[src/rtl/chip8_pkg.sv]
// chip8_pkg: shared constants and the sprite engine state type.
package chip8_pkg;

  // Default geometry and bus widths for the sprite engine.
  localparam int DEF_SCR_W  = 128;
  localparam int DEF_SCR_H  = 64;
  localparam int DEF_ADDR_W = 12;
  localparam int DEF_PIX_W  = 2;

  // A lit pixel is stored as all-ones and an unlit pixel as zero.
  localparam logic [DEF_PIX_W-1:0] PIX_ON  = '1;
  localparam logic [DEF_PIX_W-1:0] PIX_OFF = '0;

  // Sprite engine sequencing states.
  typedef enum logic [2:0] {
    BLIT_IDLE,
    BLIT_FETCH,
    BLIT_LATCH,
    BLIT_PIXEL,
    BLIT_DONE
  } blit_state_e;

endpackage

[src/rtl/blit_coord.sv]
// blit_coord: maps a sprite origin plus column/row offsets to a screen position
// and flags whether that position is visible. In wrap mode every position is
// visible and folded back onto the screen; in clip mode anything that runs past
// the right or bottom edge is reported as off-screen. Purely combinational so
// it can also serve address generation for a full-screen clear.
module blit_coord
  import chip8_pkg::*;
#(
  parameter int SCR_W = DEF_SCR_W,
  parameter int SCR_H = DEF_SCR_H
) (
  input  logic [$clog2(SCR_W)-1:0] x0_i,
  input  logic [$clog2(SCR_H)-1:0] y0_i,
  input  logic [3:0]               col_i,
  input  logic [3:0]               row_i,
  input  logic                     wrap_i,
  output logic [$clog2(SCR_W)-1:0] hpos_o,
  output logic [$clog2(SCR_H)-1:0] vpos_o,
  output logic                     on_screen_o
);
  localparam int HW = $clog2(SCR_W);
  localparam int VW = $clog2(SCR_H);

  logic [HW:0] hSum;
  logic [VW:0] vSum;

  // Sum with one carry bit; the carry marks a position past the screen edge,
  // and dropping it gives the wrapped position for free (power-of-2 screens).
  always_comb begin
    hSum        = {1'b0, x0_i} + (HW + 1)'(col_i);
    vSum        = {1'b0, y0_i} + (VW + 1)'(row_i);
    hpos_o      = hSum[HW-1:0];
    vpos_o      = vSum[VW-1:0];
    on_screen_o = wrap_i | ~(hSum[HW] | vSum[VW]);
  end

endmodule

[src/rtl/sprite_blitter.sv]
// sprite_blitter: standalone DXYN sprite engine. Fetches sprite rows from RAM,
// XORs them into VRAM with a read-modify-write per pixel and reports whether
// any lit pixel was turned off (the VF collision flag).
// Build option: define SPRITE16_EN to make spr_n=0 draw a 16x16 sprite
// (two bytes per row, high byte first); without it spr_n=0 is a null draw.
module sprite_blitter
  import chip8_pkg::*;
#(
  parameter int SCR_W  = DEF_SCR_W,
  parameter int SCR_H  = DEF_SCR_H,
  parameter int ADDR_W = DEF_ADDR_W,
  parameter int PIX_W  = DEF_PIX_W
) (
  input  logic                     clk,
  input  logic                     reset_n,
  input  logic                     start,
  input  logic                     mode_wrap,
  input  logic [7:0]               spr_x,
  input  logic [7:0]               spr_y,
  input  logic [3:0]               spr_n,
  input  logic [ADDR_W-1:0]        spr_addr,
  output logic                     busy,
  output logic                     done,
  output logic                     collision,
  output logic [ADDR_W-1:0]        ram_addr,
  input  logic [7:0]               ram_dout,
  output logic [$clog2(SCR_W)-1:0] vram_hpos,
  output logic [$clog2(SCR_H)-1:0] vram_vpos,
  input  logic [PIX_W-1:0]         vram_pixelo,
  output logic [PIX_W-1:0]         vram_pixeli,
  output logic                     vram_we
);
  localparam int HW = $clog2(SCR_W);
  localparam int VW = $clog2(SCR_H);

  blit_state_e       state_q, state_d;
  logic [HW-1:0]     x0_q, x0_d;
  logic [VW-1:0]     y0_q, y0_d;
  logic [ADDR_W-1:0] base_q, base_d;
  logic [4:0]        nRows_q, nRows_d;
  logic              wrap_q, wrap_d;
  logic              wide_q, wide_d;
  logic [3:0]        rowIdx_q, rowIdx_d;
  logic [3:0]        colIdx_q, colIdx_d;
  logic              byteIdx_q, byteIdx_d;
  logic [15:0]       shiftReg_q, shiftReg_d;
  logic              coll_q, coll_d;

  logic              wideReq;
  logic [HW-1:0]     coordH;
  logic [VW-1:0]     coordV;
  logic              onScreen;
  logic              spriteBit;
  logic              pixWe;
  logic              rowLast;
  logic [3:0]        colLast;
  logic [4:0]        rowOffset;
  logic [PIX_W-1:0]  pixOn;
  logic [PIX_W-1:0]  pixOff;

`ifdef SPRITE16_EN
  assign wideReq = (spr_n == 4'd0);
`else
  assign wideReq = 1'b0;
`endif

  assign pixOn  = {PIX_W{PIX_ON[0]}};
  assign pixOff = {PIX_W{PIX_OFF[0]}};

  blit_coord #(
    .SCR_W (SCR_W),
    .SCR_H (SCR_H)
  ) u_coord (
    .x0_i        (x0_q),
    .y0_i        (y0_q),
    .col_i       (colIdx_q),
    .row_i       (rowIdx_q),
    .wrap_i      (wrap_q),
    .hpos_o      (coordH),
    .vpos_o      (coordV),
    .on_screen_o (onScreen)
  );

  // Per-row bookkeeping: which sprite bit is current, where the row ends and
  // whether this is the final row of the sprite.
  always_comb begin
    spriteBit = wide_q ? shiftReg_q[15] : shiftReg_q[7];
    colLast   = wide_q ? 4'd15 : 4'd7;
    rowLast   = ({1'b0, rowIdx_q} == (nRows_q - 5'd1));
    rowOffset = wide_q ? {rowIdx_q, byteIdx_q} : {1'b0, rowIdx_q};
    pixWe     = (state_q == BLIT_PIXEL) && spriteBit && onScreen;
  end

  // Bus outputs: address/position buses idle at zero outside the states that use them.
  always_comb begin
    busy        = (state_q != BLIT_IDLE);
    done        = (state_q == BLIT_DONE);
    collision   = coll_q;
    ram_addr    = (state_q == BLIT_FETCH) ? (base_q + ADDR_W'(rowOffset)) : '0;
    vram_hpos   = (state_q == BLIT_PIXEL) ? coordH : '0;
    vram_vpos   = (state_q == BLIT_PIXEL) ? coordV : '0;
    vram_we     = pixWe;
    vram_pixeli = pixWe ? (vram_pixelo[0] ? pixOff : pixOn) : '0;
  end

  // Next-state logic: latch the request, fetch each row's bytes, then walk the
  // row one pixel per cycle, accumulating collision from the pixels we flip off.
  always_comb begin
    state_d    = state_q;
    x0_d       = x0_q;
    y0_d       = y0_q;
    base_d     = base_q;
    nRows_d    = nRows_q;
    wrap_d     = wrap_q;
    wide_d     = wide_q;
    rowIdx_d   = rowIdx_q;
    colIdx_d   = colIdx_q;
    byteIdx_d  = byteIdx_q;
    shiftReg_d = shiftReg_q;
    coll_d     = coll_q;

    case (state_q)
      BLIT_IDLE: begin
        if (start) begin
          x0_d      = HW'(spr_x & 8'(SCR_W - 1));
          y0_d      = VW'(spr_y & 8'(SCR_H - 1));
          base_d    = spr_addr;
          wrap_d    = mode_wrap;
          wide_d    = wideReq;
          nRows_d   = wideReq ? 5'd16 : {1'b0, spr_n};
          rowIdx_d  = '0;
          colIdx_d  = '0;
          byteIdx_d = 1'b0;
          coll_d    = 1'b0;
          state_d   = ((spr_n != 4'd0) || wideReq) ? BLIT_FETCH : BLIT_DONE;
        end
      end

      BLIT_FETCH: begin
        state_d = BLIT_LATCH;
      end

      BLIT_LATCH: begin
        shiftReg_d = {shiftReg_q[7:0], ram_dout};
        if (wide_q && !byteIdx_q) begin
          byteIdx_d = 1'b1;
          state_d   = BLIT_FETCH;
        end else begin
          byteIdx_d = 1'b0;
          colIdx_d  = '0;
          state_d   = BLIT_PIXEL;
        end
      end

      BLIT_PIXEL: begin
        shiftReg_d = {shiftReg_q[14:0], 1'b0};
        if (pixWe && vram_pixelo[0]) begin
          coll_d = 1'b1;
        end
        if (colIdx_q == colLast) begin
          colIdx_d = '0;
          if (rowLast) begin
            state_d = BLIT_DONE;
          end else begin
            rowIdx_d = rowIdx_q + 4'd1;
            state_d  = BLIT_FETCH;
          end
        end else begin
          colIdx_d = colIdx_q + 4'd1;
        end
      end

      BLIT_DONE: begin
        state_d = BLIT_IDLE;
      end

      default: begin
        state_d = BLIT_IDLE;
      end
    endcase
  end

  // State and datapath registers; reset abandons any draw in progress.
  always_ff @(posedge clk or negedge reset_n) begin
    if (!reset_n) begin
      state_q    <= BLIT_IDLE;
      x0_q       <= '0;
      y0_q       <= '0;
      base_q     <= '0;
      nRows_q    <= '0;
      wrap_q     <= 1'b0;
      wide_q     <= 1'b0;
      rowIdx_q   <= '0;
      colIdx_q   <= '0;
      byteIdx_q  <= 1'b0;
      shiftReg_q <= '0;
      coll_q     <= 1'b0;
    end else begin
      state_q    <= state_d;
      x0_q       <= x0_d;
      y0_q       <= y0_d;
      base_q     <= base_d;
      nRows_q    <= nRows_d;
      wrap_q     <= wrap_d;
      wide_q     <= wide_d;
      rowIdx_q   <= rowIdx_d;
      colIdx_q   <= colIdx_d;
      byteIdx_q  <= byteIdx_d;
      shiftReg_q <= shiftReg_d;
      coll_q     <= coll_d;
    end
  end

endmodule

[config.mk]
export PLATFORM = ihp-sg13g2
export DESIGN_NAME = sprite_blitter
export DESIGN_NICKNAME = d
export VERILOG_FILES = /design/src/rtl/chip8_pkg.sv /design/src/rtl/blit_coord.sv /design/src/rtl/sprite_blitter.sv
export SDC_FILE = /design/constraint.sdc
export NUM_CORES = 1
export LEC_CHECK = 0
export BUFFER_PORTS_ARGS = -buffer_cell sg13g2_buf_2
export CAP_MARGIN = 20
export CORE_MARGIN = 30
export CORE_UTILIZATION = 55
export DETAILED_ROUTE_END_ITERATION = 10
export HOLD_SLACK_MARGIN = 0.03
export PLACE_DENSITY_LB_ADDON = 0.2
export RECOVER_POWER = 100
export SLEW_MARGIN = 15
export SYNTH_ARGS = -nofsm -noshare
export SYNTH_HDL_FRONTEND = slang
export SYNTH_HIERARCHICAL = 1
export SYNTH_SLANG_ARGS = --single-unit
[constraint.sdc]
create_clock -name clk -period 1.6 [get_ports clk]
set_input_delay 0.24 -clock clk [delete_from_list [all_inputs] [get_ports clk]]
set_output_delay 0.24 -clock clk [all_outputs]
set_load 0.02 [all_outputs]
==> flow_summary.toml, run 1 <==
[run_status]
status = "complete, but fails checks"
failed_checks = "negative setup slack"

[final_layout]
syn_to_final_growth_pct = 24.0
finalNonFillerCells = 464
insertedDiodeCount = 0
nNetsFinal = 506
drive_above_1_share_pct = 22.6
final_common_cell = "buf_2"
post-route-cell-area_um2 = 6680
layout_common_cells = "buf_2 (68), buf_1 (59), dfrbpq_1 (45)"
final_core_util_pct = 69.1

[clock_network]
hold_buffers = 0
cts_num_sinks = 50
clkTransAtPathRegs_ns = 0.05
cts_buffer_depth = 2
numCtsBuffers = 9
clock-root-buffer = "buf_4"
cts_tree = "built"
worstSkewPairLatency_ns = 0.23
cts-htree-levels = 3

[worst_setup_path]
critPathCaptureType = "output port"
worstPathArrival_ns = 1.50
r2r_cells = 10
crit_path_max_fanout = 7
path_class = "flop to output port"
startpoint_type = "flop"
timing.critical_path.required_ns = 1.36

[min_path]
hold-path-cell-count = 3
hold_path.class = "primary input to flop"

[placed_design]
dpl.cell_count = 427
post_dp_cell_area_um2 = 6190
portBuffers = 72
place.gp.congestion = 0.505
dp_hpwl_um = 8830

[sta]
drv_fanout = 0
hold_viol_final = 0
rsz0062_at_grt = "yes"
setup_violations = 12
finalCritPeriodShare_pct = 109
holdWs_ns = 0.172
setup_tns_ns = -1.29
maxSlewHeadroom_pct = 88.0
skew_ns = 0.00410
slew_viol_final = 0
min_period_ns = 1.74
setup_ws_ns = -0.142
fmax_ghz = 0.574
worstMarginPinSlew_ns = 0.300

[synthesis]
synthCells = 331
synth-seq-cells = 50
ys_warn_count = 4
avgSynthCellArea_um2 = 16.3
synth_cell_types = 28
syn_nets = 377
syn_area_um2 = 5390
yosysSeqAreaShare_pct = 45.5

[detailed_routing]
routed_via_density = 5.63
vias = 2611
drt-pass1-iter-count = 4
ant_nets = 0
routedWlPerCell_um = 24.4
drtIter0Drc = 142
route.detailed.drc = 0
routed_wl_um = 11300

[floorplanning]
die-area_um2 = 25300
initial_utilization_pct = 55.7
die_y_um = 159
core.rowCount = 26
num_io_pins = 77
nWellTaps = 0
die_x_um = 159
core_um2 = 9670

[pwr]
clock_power_share_pct = 10.9
comb_power_share_pct = 38.9
pwr-share-seq_pct = 50.1
peakVddDrop_uv = 6540
p_int_uw = 3140
powerDensity_nw_per_um2 = 673
p_switching_uw = 1350
power_switching_share_pct = 30.0
p_leak_uw = 0.227

[global_route]
grt.overflow.total = 0
grt_pass1_vias = 2611
antenna_found_initial = 0
grt_max_degree = 9
grt_pass1_wl_um = 17000
grt_use_total_pct = 5.87

[run]
max_cap_violations = 0
sequential cells by signal, summed over array words and instances, names as in the netlist:
register    flops
base_q         12
shiftReg_q      8
x0_q            7
y0_q            6
colIdx_q        4
nRows_q         4
rowIdx_q        4
state_q         3
collision       1
wrap_q          1
per-stage QoR:
step | total power, uW | setup WS, ns
floorplan | 3370 | 0.00411
global placement | 3810 | 0.0439
detailed placement | 3870 | 0.0255
CTS | 4430 | -0.166
global route | 4730 | -0.285
finish | 4490 | -0.142
cell type report:
| type | count | area, um^2 |
|---|---|---|
| fillers | 472 | 2990 |
| multi-input cells | 251 | 2770 |
| clock inverters | 6 | 32.7 |
| flip-flops and latches | 50 | 2460 |
| inverters | 13 | 70.8 |
| clock buffers | 9 | 131 |
| repair buffers | 135 | 1220 |
power by group through the flow:
stage,sequential (uW),clock (uW),combinational [uW]
global route,2270,547,1910
finish,2250,491,1750
global placement,2250,0,1560
floorplan,2260,0,1110
detailed placement,2260,0,1610
CTS,2240,507,1680
critical path, cell delays in order, from the launching register on:
cell and delay (ns):
dfrbpq_2 0.21, buf_8 0.08, nand3_1 0.08, a221oi_1 0.22, buf_1 0.11, o21ai_1 0.07, buf_4 0.11, nor3_2 0.11
xnor2_1 0.12, nor2_1 0.05, buf_2 0.10
final timing paths:
check / from / end / slack, ns
worst max-delay path: rowIdx_q[0]$_DFFE_PN0P_ / ram_addr[9] / -0.14
worst min-delay path: spr_addr[6] / base_q[6]$_DFFE_PN0P_ / 0.17
worst max register to register: rowIdx_q[0]$_DFFE_PN0P_ / collision$_DFFE_PN0P_ / 0.12
worst min register to register: shiftReg_q[1]$_DFFE_PN0P_ / shiftReg_q[1]$_DFFE_PN0P_ / 0.31
max in group asynchronous: reset_n / rowIdx_q[2]$_DFFE_PN0P_ / 0.78
min in group asynchronous: reset_n / collision$_DFFE_PN0P_ / 0.30
cell usage after synthesis:
library cell	n	area share, %
or3_1	6	1.4
nor2b_1	10	1.7
nor2b_2	1	0.24
nand3b_1	2	0.47
and3_1	3	0.71
buf_2	7	1.2
or2_1	4	0.67
buf_1	8	1.1
buf_8	1	0.44
xor2_1	10	2.7
dfrbpq_1	50	45
nand2_1	24	3.2
a221oi_1	3	0.81
nand3_1	11	1.9
o21ai_1	22	3.7
nor4_1	3	0.61
nor2_1	31	4.2
buf_4	1	0.27
mux2_1	28	9.4
and2_1	24	4.0
a22oi_1	2	0.40
nand2b_1	2	0.34
a21oi_1	29	4.9
xnor2_1	25	6.7
nor3_1	6	1.0
inv_1	13	1.3
nand4_1	2	0.40
a21o_1	3	0.71
routing by layer:
metal / GRT usage [%] / wire length [um] / vias to the layer above
Metal1: - / - / 1416
Metal2: 15.9 / 6460 / 1142
Metal3: 8.44 / 4610 / 53
Metal4: 0 / 271 / 0
Metal5: 0 / 0 / -
what timing repair did:
action,4_1_cts,5_1_grt
setup endpoints to repair,11,18
setup buffers,17,10
pin swaps,8,17
resized for setup,12,26
logic make-up (layout without fill, tap and decap cells):
group,Yosys count,in the layout,share of synthesized area (%)
and+or+nand+nor,129,129,20.9
DFF,50,50,45.5
xor gates and xnor gates,35,35,9.43
muxes,28,28,9.43
buffers and inverters,30,163,4.28
AOI/OAI and AO/OA,59,59,10.5
No activity file was read; power rests on OpenSTA's default activity.
==> run 2, diff against run 1 <==
clock period = 2 ns   (was 1.6 ns; I/O delays follow)
==> flow_summary.toml, run 2 (synthesis gave the netlist of run 1 again) <==
[global_route]
antenna_found_initial = 0
grt_max_degree = 9
grt_pass1_vias = 2578
grt.overflow.total = 0
grt_pass1_wl_um = 16800
grt_use_total_pct = 5.78

[pwr]
design_power_total_uw = 3430
pwr-share-seq_pct = 53.0
clock_power_share_pct = 11.6
powerDensity_nw_per_um2 = 547
peakVddDrop_uv = 6100
p_switching_uw = 1030
p_int_uw = 2390
comb_power_share_pct = 35.3
p_leak_uw = 0.235
power_switching_share_pct = 30.2

[run]
max_cap_violations = 0

[final_layout]
largest_reg_flops = 12
post-route-cell-area_um2 = 6270
final_common_cell = "buf_1"
layout_common_cells = "buf_1 (63), dfrbpq_1 (47), buf_2 (42)"
insertedDiodeCount = 0
fill_cells = 545
finalNonFillerCells = 436
drive_above_1_share_pct = 13.1
top_register = "base_q"
reg_top3 = "base_q x12, shiftReg_q x8, x0_q x7"
syn_to_final_growth_pct = 16.4
nNetsFinal = 478

[sta]
finalCritPeriodShare_pct = 94.6
setup_violations = 0
hold_viol_final = 0
slew_viol_final = 0
worstMarginPinSlew_ns = 0.477
fmax_ghz = 0.529
drv_fanout = 0
min_period_ns = 1.89
holdWs_ns = 0.229
skew_ns = 0.00416
maxSlewHeadroom_pct = 81.0

[detailed_routing]
drt-pass1-iter-count = 4
routed_wl_um = 11100
ant_nets = 0
vias = 2496
route.detailed.drc = 0
drtIter0Drc = 113
routed_via_density = 5.72
routedWlPerCell_um = 25.5

[floorplanning]
num_io_pins = 77
core.rowCount = 26
die_y_um = 159
die-area_um2 = 25300
die_x_um = 159
nWellTaps = 0
initial_utilization_pct = 55.7
core_um2 = 9670

[clock_network]
cts-htree-levels = 3
worstSkewPairLatency_ns = 0.23
cts_buffer_depth = 2
cts_tree = "built"
numCtsBuffers = 9
clock-root-buffer = "buf_4"
cts_num_sinks = 50
clkTransAtPathRegs_ns = 0.05

[min_path]
hp-start = "spr_addr[5]"
hold-path-cell-count = 3
hold_path.class = "primary input to flop"
whs_endpoint = "base_q[5]$_DFFE_PN0P_"

[worst_setup_path]
critPathSlowestCell = "dfrbpq_2"
r2r_start = "rowIdx_q[1]$_DFFE_PN0P_"
path_class = "flop to output port"
startpoint_type = "flop"
worstPathArrival_ns = 1.59
cp-startpoint = "rowIdx_q[0]$_DFFE_PN0P_"
critPathCaptureType = "output port"
crit_path_max_fanout = 6
timing.critical_path.buf_inv = 1
crit_chain = "a21o_1 -> a221oi_1 -> o21ai_1 -> and3_1 -> a22oi_1 -> and3_2 -> nor2b_1 -> buf_2"
crit_family = "compound AO/OA/AOI/OAI gates"
timing.critical_path.required_ns = 1.70
r2r-end = "rowIdx_q[2]$_DFFE_PN0P_"
reg2reg_slack_ns = 0.45
r2r_cells = 7
slowest_delay_ns = 0.22

[placed_design]
post_dp_cell_area_um2 = 6090
portBuffers = 72
dpl.cell_count = 415
dp_hpwl_um = 8930
place.gp.congestion = 0.535

[run_status]
status = "finished, final reports clean"
## run 2: worst register-to-register path, stage by stage (launching register included)
cell      delay (ns)
dfrbpq_1        0.24
buf_1           0.17
xnor2_1         0.11
mux2_1          0.15
nand2_1         0.07
a221oi_1        0.43
or3_1           0.20
a21oi_1         0.06
## run 2: stage by stage
| stage | TNS, ns | utilization, % | setup WS [ns] |
|---|---|---|---|
| 6_report | 0 | 64.8 | 0.108 |
| 5_1_grt | -0.0355 | 64.8 | -0.0187 |
| 4_1_cts | 0 | 64.7 | 0.00351 |
| 3_5_place_dp | 0 | 63.0 | 0.278 |
| 3_3_place_gp | 0 | 63.0 | 0.338 |
| 2_1_floorplan | 0 | - | 0.273 |
## run 2: area by class of cell
class | count | area [um^2] | area share [%]
multi-input cells | 251 | 2700 | 43.1
repair buffers | 107 | 876 | 14.0
clock buffers | 9 | 131 | 2.08
inverters | 13 | 70.8 | 1.13
flip-flops and latches | 50 | 2450 | 39.2
clock inverters | 6 | 32.7 | 0.521
## run 2: worst max path at each step
stage / end / depth (start not counted)
after floorplan: vram_pixeli[1] / 8
after global placement: vram_pixeli[1] / 8
after detailed placement: vram_pixeli[0] / 8
after CTS: vram_pixeli[0] / 8
after global routing: vram_pixeli[0] / 8
final: vram_pixeli[0] / 8
## run 2: power by group through the flow
stage	Sequential (uW)	Clock (uW)	Combinational [uW]
after floorplan	1810	0	885
after global placement	1820	0	1200
after detailed placement	1830	0	1240
after CTS	1810	414	1240
after global routing	1840	445	1350
final	1820	398	1210
## run 2: repair_timing
item,CTS,global route
setup buffers,0,6
endpoints found under the setup margin,0,6
resized for setup,0,5
hold buffers,0,0
## run 2: per-layer routing
| layer | routed length, um | global-route usage, % |
|---|---|---|
| Metal5 | 5 | 0 |
| Metal4 | 195 | 0 |
| Metal3 | 4980 | 9.31 |
| Metal2 | 5940 | 14.4 |
